File: src/rtl/ofs_plat_shim_ccip_rd_burst_split.sv
// Splits AFU read bursts (1-64 lines) into aligned 1/2/4-line CCI-P reads and
// re-tags the in-order response stream with burst tag, SOP and EOP.
module ofs_plat_shim_ccip_rd_burst_split #(
    parameter int ADDR_WIDTH = 42,
    parameter int DATA_WIDTH = 512,
    parameter int TAG_WIDTH  = 16,
    parameter int MAX_BURSTS = 32
) (
    input  logic                  clk,
    input  logic                  reset_n,
    input  logic                  req_valid,
    output logic                  req_ready,
    input  logic [ADDR_WIDTH-1:0] req_addr,
    input  logic [5:0]            req_len,
    input  logic [TAG_WIDTH-1:0]  req_tag,
    output logic                  c0_tx_valid,
    output logic [ADDR_WIDTH-1:0] c0_tx_addr,
    output logic [1:0]            c0_tx_cl_len,
    output logic [15:0]           c0_tx_mdata,
    input  logic                  c0_tx_almfull,
    input  logic                  rsp_in_valid,
    input  logic [DATA_WIDTH-1:0] rsp_in_data,
    output logic                  afu_rsp_valid,
    output logic [DATA_WIDTH-1:0] afu_rsp_data,
    output logic [TAG_WIDTH-1:0]  afu_rsp_tag,
    output logic                  afu_rsp_sop,
    output logic                  afu_rsp_eop,
    output logic                  err_underflow
);
    localparam int PTR_W = $clog2(MAX_BURSTS);
    localparam int ENT_W = TAG_WIDTH + 6;

    typedef enum logic {IDLE, SPLIT} state_t;

    state_t                  state_q, state_d;
    logic [ADDR_WIDTH-1:0]   cur_addr_q, cur_addr_d;
    logic [6:0]              remaining_q, remaining_d;
    logic [15:0]             seq_q, seq_d;

    logic [ENT_W-1:0]        fifo_mem [MAX_BURSTS];
    logic [PTR_W-1:0]        wr_ptr_q, wr_ptr_d, rd_ptr_q, rd_ptr_d;
    logic [PTR_W:0]          cnt_q, cnt_d;
    logic [5:0]              beat_cnt_q, beat_cnt_d;

    logic                    afu_rsp_valid_q, afu_rsp_valid_d;
    logic [DATA_WIDTH-1:0]   afu_rsp_data_q, afu_rsp_data_d;
    logic [TAG_WIDTH-1:0]    afu_rsp_tag_q, afu_rsp_tag_d;
    logic                    afu_rsp_sop_q, afu_rsp_sop_d;
    logic                    afu_rsp_eop_q, afu_rsp_eop_d;
    logic                    err_underflow_q, err_underflow_d;

    logic                    fifo_full, fifo_empty, push, pop, issue, rsp_ok;
    logic                    sop, eop;
    logic [2:0]              size_lines;
    logic [1:0]              cl_len;
    logic [ENT_W-1:0]        head;

    assign fifo_full  = (cnt_q == (PTR_W+1)'(MAX_BURSTS));
    assign fifo_empty = (cnt_q == '0);
    assign req_ready  = (state_q == IDLE) && !fifo_full;
    assign push       = req_valid && req_ready;
    assign issue      = (state_q == SPLIT) && !c0_tx_almfull;

    assign c0_tx_valid  = issue;
    assign c0_tx_addr   = cur_addr_q;
    assign c0_tx_cl_len = cl_len;
    assign c0_tx_mdata  = seq_q;

    // Largest naturally aligned chunk that fits; keeps every request inside one 4-line group.
    always_comb begin
        size_lines = 3'd1;
        cl_len     = 2'd0;
        if (cur_addr_q[1:0] == 2'b00 && remaining_q >= 7'd4) begin
            size_lines = 3'd4;
            cl_len     = 2'd3;
        end else if (!cur_addr_q[0] && remaining_q >= 7'd2) begin
            size_lines = 3'd2;
            cl_len     = 2'd1;
        end
    end

    always_comb begin
        state_d     = state_q;
        cur_addr_d  = cur_addr_q;
        remaining_d = remaining_q;
        seq_d       = seq_q;
        if (state_q == IDLE && push) begin
            cur_addr_d  = req_addr;
            remaining_d = {1'b0, req_len} + 7'd1;
            state_d     = SPLIT;
        end else if (issue) begin
            cur_addr_d  = cur_addr_q + ADDR_WIDTH'(size_lines);
            remaining_d = remaining_q - 7'(size_lines);
            if (remaining_q == 7'(size_lines)) begin
                state_d = IDLE;
                seq_d   = seq_q + 16'd1;
            end
        end
    end

    // Responses arrive in issue order, so the FIFO head always owns the current beat.
    assign head   = fifo_mem[rd_ptr_q];
    assign rsp_ok = rsp_in_valid && !fifo_empty;
    assign sop    = (beat_cnt_q == 6'd0);
    assign eop    = (beat_cnt_q == head[5:0]);
    assign pop    = rsp_ok && eop;

    always_comb begin
        wr_ptr_d        = wr_ptr_q + PTR_W'(push);
        rd_ptr_d        = rd_ptr_q + PTR_W'(pop);
        cnt_d           = cnt_q + (PTR_W+1)'(push) - (PTR_W+1)'(pop);
        beat_cnt_d      = beat_cnt_q;
        if (rsp_ok)
            beat_cnt_d = eop ? 6'd0 : beat_cnt_q + 6'd1;
        afu_rsp_valid_d = rsp_ok;
        afu_rsp_data_d  = rsp_in_data;
        afu_rsp_tag_d   = head[ENT_W-1:6];
        afu_rsp_sop_d   = sop;
        afu_rsp_eop_d   = eop;
        err_underflow_d = err_underflow_q | (rsp_in_valid && fifo_empty);
    end

    always_ff @(posedge clk) begin
        if (push)
            fifo_mem[wr_ptr_q] <= {req_tag, req_len};
    end

    always_ff @(posedge clk) begin
        if (!reset_n) begin
            state_q         <= IDLE;
            cur_addr_q      <= '0;
            remaining_q     <= '0;
            seq_q           <= '0;
            wr_ptr_q        <= '0;
            rd_ptr_q        <= '0;
            cnt_q           <= '0;
            beat_cnt_q      <= '0;
            afu_rsp_valid_q <= 1'b0;
            afu_rsp_data_q  <= '0;
            afu_rsp_tag_q   <= '0;
            afu_rsp_sop_q   <= 1'b0;
            afu_rsp_eop_q   <= 1'b0;
            err_underflow_q <= 1'b0;
        end else begin
            state_q         <= state_d;
            cur_addr_q      <= cur_addr_d;
            remaining_q     <= remaining_d;
            seq_q           <= seq_d;
            wr_ptr_q        <= wr_ptr_d;
            rd_ptr_q        <= rd_ptr_d;
            cnt_q           <= cnt_d;
            beat_cnt_q      <= beat_cnt_d;
            afu_rsp_valid_q <= afu_rsp_valid_d;
            afu_rsp_data_q  <= afu_rsp_data_d;
            afu_rsp_tag_q   <= afu_rsp_tag_d;
            afu_rsp_sop_q   <= afu_rsp_sop_d;
            afu_rsp_eop_q   <= afu_rsp_eop_d;
            err_underflow_q <= err_underflow_d;
        end
    end

    assign afu_rsp_valid = afu_rsp_valid_q;
    assign afu_rsp_data  = afu_rsp_data_q;
    assign afu_rsp_tag   = afu_rsp_tag_q;
    assign afu_rsp_sop   = afu_rsp_sop_q;
    assign afu_rsp_eop   = afu_rsp_eop_q;
    assign err_underflow = err_underflow_q;

endmodule

File: config.mk
export PLATFORM = ihp-sg13g2
export DESIGN_NAME = ofs_plat_shim_ccip_rd_burst_split
export DESIGN_NICKNAME = d
export VERILOG_FILES = /design/src/rtl/ofs_plat_shim_ccip_rd_burst_split.sv
export SDC_FILE = /design/constraint.sdc
export NUM_CORES = 1
export LEC_CHECK = 0
export ABC_AREA = 1
export BUFFER_PORTS_ARGS = -buffer_cell sg13g2_buf_2
export CAP_MARGIN = 20
export CORE_MARGIN = 20
export CORE_UTILIZATION = 40
export CTS_CLUSTER_DIAMETER = 80
export CTS_CLUSTER_SIZE = 6
export DETAILED_ROUTE_END_ITERATION = 12
export PLACE_DENSITY = 0.71
export SYNTH_ARGS = -nofsm -noshare
export SYNTH_HDL_FRONTEND = slang
export SYNTH_SLANG_ARGS = --single-unit
File: constraint.sdc
create_clock -name clk -period 2.9 [get_ports clk]
set_input_delay 0.87 -clock clk [delete_from_list [all_inputs] [get_ports clk]]
set_output_delay 0.87 -clock clk [all_outputs]
set_load 0.01 [all_outputs]
File: ihp-sg13g2_excerpts/config.mk
# From ihp-sg13g2/config.mk (excerpt)
# The design's config.mk overrides what is set with ?=.
export DONT_USE_CELLS += \
sg13g2_lgcp_1 \
sg13g2_sighold \
sg13g2_slgcp_1 \
sg13g2_dfrbp_2
export MIN_ROUTING_LAYER    ?= Metal2
export MAX_ROUTING_LAYER    ?= Metal5
File: ihp-sg13g2_excerpts/tech.lef
# From ihp-sg13g2/lef/sg13g2_tech.lef (excerpt)
LAYER Metal1
  TYPE ROUTING ;
  DIRECTION HORIZONTAL ;
  PITCH 0.42 ;
  WIDTH 0.16 ;
END Metal1
LAYER Metal2
  TYPE ROUTING ;
  DIRECTION VERTICAL ;
  PITCH 0.48 ;
  WIDTH 0.20 ;
END Metal2
LAYER Metal3
  TYPE ROUTING ;
  DIRECTION HORIZONTAL ;
  PITCH 0.42 ;
  WIDTH 0.20 ;
END Metal3
LAYER Metal4
  TYPE ROUTING ;
  DIRECTION VERTICAL ;
  PITCH 0.48 ;
  WIDTH 0.20 ;
END Metal4
LAYER Metal5
  TYPE ROUTING ;
  DIRECTION HORIZONTAL ;
  PITCH 0.42 ;
  WIDTH 0.20 ;
END Metal5
# From ihp-sg13g2/lef/sg13g2_stdcell.lef (excerpt)
SITE CoreSite
  CLASS CORE ;
  SIZE 0.48 BY 3.78 ;
END CoreSite
File: ihp-sg13g2_excerpts/setRC.tcl
# From ihp-sg13g2/setRC.tcl (excerpt)
# Resistance in kohm and capacitance in pF, per um of wire. Final timing uses extracted values instead.
set_layer_rc -layer Metal2 -resistance 2.53519E-03 -capacitance 1.69121E-04
set_layer_rc -layer Metal3 -resistance 1.54329E-03 -capacitance 1.82832E-04
set_layer_rc -layer Metal4 -resistance 6.31424E-04 -capacitance 1.66454E-04
set_layer_rc -layer Metal5 -resistance 6.84051E-04 -capacitance 8.57431E-05
set_wire_rc -signal -resistance 2.07259E-03 -capacitance 1.73072E-04
set_wire_rc -clock -resistance 2.48603E-03 -capacitance 1.44812E-04
File: ihp-sg13g2_excerpts/cells.lib
/* Parts of the Liberty data used for synthesis and timing (excerpt, values as in the source).
   Cells: for some kinds of gate, the type with the most total area after synthesis. Some cells of
   the worst setup path after layout are included. Some of that path's arcs have their delay table,
   with only the index points near the path's slews and loads. Where several tables fit an arc's
   edges, the slowest sets its delay; tables that set no delay on this path are left out. Further
   tables are examples, with their first few index points only. Everything else is left out. */
/* ihp-sg13g2/lib/sg13g2_stdcell_typ_1p20V_25C.lib */
library (sg13g2_stdcell_typ_1p20V_25C) {
  delay_model : table_lookup;
  capacitive_load_unit (1,pf);
  leakage_power_unit : "1pW";
  time_unit : "1ns";
  voltage_unit : "1V";
  nom_temperature : 25;
  nom_voltage : 1.2;
  operating_conditions (sg13g2_stdcell_typ_1p20V_25C) {
    process : 1;
    temperature : 25;
    voltage : 1.2;
  }
  lu_table_template (TIMING_DELAY_7x7ds1) {
    variable_1 : input_net_transition;
    variable_2 : total_output_net_capacitance;
  }
  power_lut_template (passive_POWER_7x1ds1) {
    variable_1 : input_transition_time;
  }
  cell (sg13g2_a221oi_1) {
    area : 14.5152;
    pin (Y) {
      direction : "output";
      function : "!((A1*A2)+(B1*B2)+C1)";
      timing () {
        related_pin : "A1";
        timing_sense : negative_unate;
        timing_type : combinational;
        when : "(A2 * B1 * !B2 * !C1)";
        cell_rise (TIMING_DELAY_7x7ds1) {
          index_1 ("0.0186, 0.0966");
          index_2 ("0.001, 0.0234");
          values ( \
            "0.10679, 0.30735", \
            "0.135137, 0.3378" \
          );
        }
      }
    }
    pin (A1) {
      direction : "input";
      capacitance : 0.00296655;
    }
    pin (A2) {
      direction : "input";
      capacitance : 0.00300247;
    }
    pin (B1) {
      direction : "input";
      capacitance : 0.00292453;
    }
    pin (B2) {
      direction : "input";
      capacitance : 0.00302059;
    }
    pin (C1) {
      direction : "input";
      capacitance : 0.0028559;
    }
  }
  cell (sg13g2_and2_1) {
    area : 9.072;
    pin (X) {
      direction : "output";
      function : "(A*B)";
      timing () {
        related_pin : "A";
        timing_sense : positive_unate;
        timing_type : combinational;
        cell_fall (TIMING_DELAY_7x7ds1) {
          index_1 ("0.0966, 0.174");
          index_2 ("0.001, 0.0234");
          values ( \
            "0.0899375, 0.147249", \
            "0.110853, 0.169767" \
          );
        }
      }
    }
    pin (A) {
      direction : "input";
      capacitance : 0.00254256;
    }
    pin (B) {
      direction : "input";
      capacitance : 0.00253612;
    }
  }
  cell (sg13g2_dfrbpq_1) {
    area : 48.9888;
    cell_leakage_power : 510.516;
    pin (Q) {
      direction : "output";
      function : "IQ";
      timing () {
        related_pin : "CLK";
        timing_sense : non_unate;
        timing_type : rising_edge;
        cell_rise (TIMING_DELAY_7x7ds1) {
          index_1 ("0.0186, 0.0966");
          index_2 ("0.039, 0.0648");
          values ( \
            "0.264872, 0.336742", \
            "0.303134, 0.374646" \
          );
        }
      }
    }
    pin (CLK) {
      direction : "input";
      capacitance : 0.00276968;
      internal_power () {
        rise_power (passive_POWER_7x1ds1) {
          index_1 ("0.0186, 0.0966, 0.174");
          values ( \
            "0.0110468, 0.0106605, 0.0106869" \
          );
        }
      }
    }
    pin (D) {
      direction : "input";
      capacitance : 0.00141962;
    }
    pin (RESET_B) {
      direction : "input";
      capacitance : 0.00508666;
    }
    ff (IQ,IQN) {
      clear : "RESET_B'";
      clocked_on : "CLK";
      next_state : "D";
    }
  }
  cell (sg13g2_nand2_1) {
    area : 7.2576;
    cell_leakage_power : 81.2456;
    pin (Y) {
      direction : "output";
      function : "!(A*B)";
    }
    pin (A) {
      direction : "input";
      capacitance : 0.00288593;
    }
    pin (B) {
      direction : "input";
      capacitance : 0.00297812;
    }
  }
  cell (sg13g2_nand2b_1) {
    area : 9.072;
    pin (Y) {
      direction : "output";
      function : "!(!A_N*B)";
      timing () {
        related_pin : "A_N";
        timing_sense : positive_unate;
        timing_type : combinational;
        cell_rise (TIMING_DELAY_7x7ds1) {
          index_1 ("0.0966, 0.174");
          index_2 ("0.001, 0.0234, 0.039");
          values ( \
            "0.0854411, 0.151485, 0.195193", \
            "0.106475, 0.173123, 0.216762" \
          );
        }
      }
    }
    pin (A_N) {
      direction : "input";
      capacitance : 0.00224218;
    }
    pin (B) {
      direction : "input";
      capacitance : 0.00302537;
    }
  }
  cell (sg13g2_o21ai_1) {
    area : 9.072;
    cell_leakage_power : 126.64;
    pin (Y) {
      direction : "output";
      function : "!((A1+A2)*B1)";
    }
    pin (A1) {
      direction : "input";
      capacitance : 0.00337155;
    }
    pin (A2) {
      direction : "input";
      capacitance : 0.0033406;
    }
    pin (B1) {
      direction : "input";
      capacitance : 0.00320963;
    }
  }
}
== The excerpt's cells in the synthesized netlist ==
Instances and area
  dfrbpq_1: number 1324, total area 64861.2 um^2
  nand2_1: number 1408, total area 10218.7 um^2
  o21ai_1: number 956, total area 8672.8 um^2
  nand2b_1: number 151, total area 1369.9 um^2
  a221oi_1: number 10, total area 145.2 um^2
  and2_1: number 14, total area 127.0 um^2
  other types (28): number 2324, total area 18056.2 um^2
  all cells: number 6187, total area 103451.0 um^2

== Cell delays on the worst setup path of the routed design ==
Loads are pin plus wire capacitance. Wire resistance can move a delay away from a plain table lookup.
Start of the path
  kind: reg2reg
  launch clock arrival: 0.4321 ns
Arcs
  dfrbpq_1: pins CLK -> Q, transitions rise -> rise, input wire delay 0.0000 ns, input slew 0.0226 ns, fanout 7, load capacitance 0.0406 pF, cell delay 0.2711 ns
  buf_1: pins A -> X, transitions rise -> rise, input wire delay 0.0004 ns, input slew 0.1697 ns, fanout 8, load capacitance 0.0416 pF, cell delay 0.2199 ns
  buf_1: pins A -> X, transitions rise -> rise, input wire delay 0.0004 ns, input slew 0.1750 ns, fanout 8, load capacitance 0.0478 pF, cell delay 0.2383 ns
  buf_1: pins A -> X, transitions rise -> rise, input wire delay 0.0013 ns, input slew 0.2000 ns, fanout 7, load capacitance 0.0425 pF, cell delay 0.2288 ns
  buf_1: pins A -> X, transitions rise -> rise, input wire delay 0.0009 ns, input slew 0.1789 ns, fanout 8, load capacitance 0.0389 pF, cell delay 0.2146 ns
  buf_1: pins A -> X, transitions rise -> rise, input wire delay 0.0010 ns, input slew 0.1642 ns, fanout 8, load capacitance 0.0550 pF, cell delay 0.2554 ns
  buf_1: pins A -> X, transitions rise -> rise, input wire delay 0.0012 ns, input slew 0.2284 ns, fanout 8, load capacitance 0.0412 pF, cell delay 0.2313 ns
  a21oi_1: pins B1 -> Y, transitions rise -> fall, input wire delay 0.0005 ns, input slew 0.1737 ns, fanout 1, load capacitance 0.0039 pF, cell delay 0.0683 ns
  a22oi_1: pins B2 -> Y, transitions fall -> rise, input wire delay 0.0000 ns, input slew 0.0585 ns, fanout 1, load capacitance 0.0132 pF, cell delay 0.1369 ns
  nand2b_1: pins A_N -> Y, transitions rise -> rise, input wire delay 0.0003 ns, input slew 0.1462 ns, fanout 1, load capacitance 0.0070 pF, cell delay 0.1166 ns
  nand3_1: pins B -> Y, transitions rise -> fall, input wire delay 0.0001 ns, input slew 0.0760 ns, fanout 1, load capacitance 0.0069 pF, cell delay 0.1096 ns
  and2_1: pins A -> X, transitions fall -> fall, input wire delay 0.0001 ns, input slew 0.0975 ns, fanout 1, load capacitance 0.0099 pF, cell delay 0.1130 ns
  a221oi_1: pins A1 -> Y, transitions fall -> rise, input wire delay 0.0002 ns, input slew 0.0473 ns, fanout 1, load capacitance 0.0115 pF, cell delay 0.2118 ns
At the end point
  arrival time: 2.8541 ns
  required time: 3.1541 ns
  slack: 0.3000 ns

==> results <==
- The flow ran to the end, but the final reports show violations.
- The final reports fail on max-fanout violations.
- Among cell families on the critical path, the largest total delay comes from buffers and inverters.
- In this run, flip-flops and latches consume between 50 and 60% of the power.
- The number of max-slew violations in the final report came to 0.
- The worst hold path begins at fifo_mem[4][8].
- The count of nets left with antenna violations once routing finished came out at 0.
- The maximum clock frequency is roughly 380 MHz.
- The headroom to the max-slew limit is 79.82%.
- The most prevalent standard cell on the critical path is sg13g2_buf_1.
- The detailed-route wire length is between 300 and 400 mm.
- The post-synthesis instance total is 6187.
- The detailed-router iteration count before antenna repair is 5.
- The proportion of layout cells with a drive suffix above 1 is between 15 and 20%.
- The first element of the critical path is rd_ptr_q[0].
- The longest clock path from root to sink contains 4 buffers.
- For the pin with the worst max-slew slack, the measured transition is ~0.51 ns.
- The most instantiated library cell after synthesis is sg13g2_nand2_1.
- 1175 I/O pins were placed.
- The start of the worst register-to-register path is rd_ptr_q[0].
- The post-synthesis register bit count is 1324.
- Internal power comes to 41.45 mW.
- The placement-stage worst setup slack is 0.1401 ns.
- The number of H-tree branching levels is 5.
- After routing, the total negative slack on setup checks comes to 0 ns.
- The floorplan step set the die height to 548.6 µm.
- The overall via count from detail_route is 51.26k.
- The number of core rows is about 130.
- The number of hold violations in the final report is 0.
- The path type of the worst min-delay path is reg2reg.
- The inserted tap cell count is 0.
- The startpoint type of the worst setup path is a flip-flop.
- Of the available clock period, the critical path in the final layout requires ~90%.
- The die area is 0.3009 mm².
- After synthesis the cells add up to 0.1035 mm².
- For this run, the number of Yosys warnings is 1.
- The commonest cells after synthesis are sg13g2_nand2_1, sg13g2_dfrbpq_1, sg13g2_o21ai_1.
- The xor/xnor cell area share of the yosys netlist is 0.3508%.
- STA puts the critical path data arrival time at 2.85 ns.
- Summing the areas of all and, or, nand and nor instances in the mapped netlist gives 15.47% of the synthesized area.
- Once the floorplan was initialized, standard cells occupied about two fifths of the core.
- Input and output buffers added on the ports amount to 1174.
- In this run the worst path has a maximum fanout of 8.
- The via count of the first global-routing pass was 48.82k.
- The static leakage is 8236 nW.
- The synthesized netlist devotes 13.58% of its cell area to compound gates.
- Setup repair after global routing left no endpoint under its margin.
- The core region is ~0.26 mm².
- The final weighted congestion in routability-driven placement is 0.7060.
- The signal on the critical path passes through buf_1, buf_1, buf_1, buf_1, buf_1, buf_1, a21oi_1, a22oi_1, nand2b_1, nand3_1, and2_1, a221oi_1.
- The insertion delay of the later-clocked pin in the worst-skew pair is 0.44 ns.
- Overall power consumption after layout is estimated at a little over 50 mW.
- The share of synthesized area spent on multiplexers is 0%.
- The critical setup path kind is reg2reg.
- The buffer type at the clock tree root is sg13g2_buf_16.
- Entering global routing, the biggest net connects 17 pins.
- Clock skew on the completed layout was measured at approximately 0.015 ns.
- The number of antenna violations at the first check in global routing is 24.
- The dominant combinational cell family by area after synthesis is simple AND/OR/NAND/NOR gates.
- The first global-routing pass estimated about 430 mm of wire.
- After synthesis, flip-flops and latches occupy 62.70% of the total area.
- The total overflow left after global routing is 0.
- The worst-case register-to-register setup slack is about 0.30 ns.
- The all-layer global routing usage is 12.62%.
- The mean post-synth cell area is ~17 µm².
- Setup violations remaining at the end of the flow were counted as 0.
- Relative to the synthesized area, the layout overhead comes to 33.29%.
- The delay of the slowest critical-path stage is 0.27 ns.
- The clock tree from TritonCTS is built.
- The netlist uses 34 different library cells.
- The most used flip-flop cell after synthesis is sg13g2_dfrbpq_1.
- The cell with the largest stage delay on the worst path is sg13g2_dfrbpq_1.
- By area the synthesized netlist is led by sg13g2_dfrbpq_1, sg13g2_nand2_1, sg13g2_o21ai_1.
- Dividing total power by cell area gives a power density of 366.2 mW/mm².
- The x dimension of the die is 548.6 µm.
- After detailed routing, the number of vias per cell comes to ~5.6.
- After legalization and detailed placement, the total HPWL measured 248.3 mm.
- The fraction of post-synthesis cell area in the top cell type by area is a little over three fifths.
- Of all cell types, the one taking the most synthesized area is sg13g2_dfrbpq_1.
- The worst setup path is captured at a flip-flop.
- The fraction of power consumed by the clock network is 39.4%.
- After detailed routing, the number of remaining DRC violations is 0.
- The number of nets in the layout is 9744.
- The number of buffers created by CTS is 272.
- The peak ir drop on the vdd network is 14.14 mV.
- After layout, the worst setup slack is 0.3000 ns.
- Clock-pin slew was measured on the worst setup and hold paths at around 0.02 ns.
- The count of routing violations after the opening detailed-route iteration is ~3.9k.
- Combinational logic burns 7.7% of the power.
- The critical path buffer and inverter count is 6.
- The tool flagged a number of max-cap violations equal to 0.
- The switching power as a share of total power is 17.89%.
- Dividing the detail-routed wire length by the instance count gives 33.43 µm.
- For this design the total switching power over the nets is 9.033 mW.
- Counting every sink on the clock net gives 1324.
- At the worst endpoint, the required time is approximately 3.2 ns.
- The worst path needs 2.600 ns of the cycle, external delays included.
- The max-fanout violation count is 1.
worst register-to-register path, stage delays in order, from the launching register on:
cell and delay [ns]:
sg13g2_dfrbpq_1 0.27, sg13g2_buf_1 0.22, sg13g2_buf_1 0.24, sg13g2_buf_1 0.23, sg13g2_buf_1 0.22, sg13g2_buf_1 0.26
sg13g2_buf_1 0.23, sg13g2_a21oi_1 0.07, sg13g2_a22oi_1 0.14, sg13g2_nand2b_1 0.12, sg13g2_nand3_1 0.11, sg13g2_and2_1 0.11
sg13g2_a221oi_1 0.21
placed cells by master, fill, tap and decap left out, drive strengths merged, types with 11 or more instances in the layout:
| cell | instances |
|---|---|
| buf | 2156 |
| nand2 | 1417 |
| tiehi | 1324 |
| dfrbpq | 1324 |
| o21ai | 956 |
| inv | 798 |
| a21oi | 382 |
| nand3 | 276 |
| nand2b | 151 |
| nor2 | 90 |
| a21o | 82 |
| a22oi | 66 |
| nor3 | 49 |
| xnor2 | 21 |
| nor2b | 20 |
| and2 | 15 |
| antennanp | 11 |
| nand4 | 11 |
per-stage QoR:
stage	instance area (µm²)	util (%)	instances	hold slack [ns]
floorplan	113100	-	7510	0.2515
global placement	125300	49.05	8887	0.2724
detailed placement	125300	49.05	8888	0.2790
CTS	137800	53.92	9169	0.2867
global route	137900	53.96	9181	0.2965
finish	137900	53.96	9181	0.2846
registers in the layout, indices dropped and copies added, names as in the netlist:
register,flops
fifo_mem,704
afu_rsp_data,512
c0_tx_addr,42
afu_rsp_tag,16
c0_tx_mdata,16
remaining_q,7
beat_cnt_q,6
cnt_q,6
rd_ptr_q,5
wr_ptr_q,5
afu_rsp_eop,1
afu_rsp_sop,1
afu_rsp_valid,1
err_underflow,1
state_q,1
area by class of cell:
cell class / count / area, µm²
Fill cell: 13870 / 117700
Sequential cell: 1324 / 64860
Multi-Input combinational cell: 3568 / 30420
Timing Repair Buffer: 1882 / 16160
Clock buffer: 274 / 12410
Tie cell: 1324 / 9609
Inverter: 791 / 4322
Antenna cell: 11 / 59.88
Clock inverter: 7 / 45.36
repair_timing:
item                       in CTS  in global routing
hold buffers                    0                  0
setup buffers                   0                  1
resized for setup               0                  6
setup endpoints to repair       0                  9
power by group through the flow:
stage	registers, mW	logic (mW)	clock network, mW
floorplan	26.8	2.18	0
global placement	26.8	3.74	0
detailed placement	26.8	3.81	0
CTS	26.7	3.85	19.9
global route	26.8	4.34	20.6
finish	26.7	3.91	19.9
path summary, 6_finish.rpt:
path                            cells past startpoint             end
worst min-delay path                                2  fifo_mem[4][8]
worst min register to register                      2  fifo_mem[4][8]
worst max-delay path                               12  afu_rsp_tag[5]
worst max register to register                     12  afu_rsp_tag[5]
cell families after synthesis:
kind of cell / count (synthesis)
and+or+nand+nor: 2047
AOI/OAI and AO/OA: 1496
DFF: 1324
buffers and inverters: 1294
other: 1
xor gates and xnor gates: 25
per-layer routing:
| layer | up-vias | share of wire (%) | GRT usage [%] | wire length, µm |
|---|---|---|---|---|
| Metal1 | 25400 | - | - | - |
| Metal2 | 23720 | 50 | 30.94 | 153000 |
| Metal3 | 2065 | 42 | 19.30 | 129900 |
| Metal4 | 78 | 7.4 | 1.330 | 22770 |
| Metal5 | - | 0.40 | 0.1102 | 1239 |
Note: power is estimated with default switching activity, not from simulation.
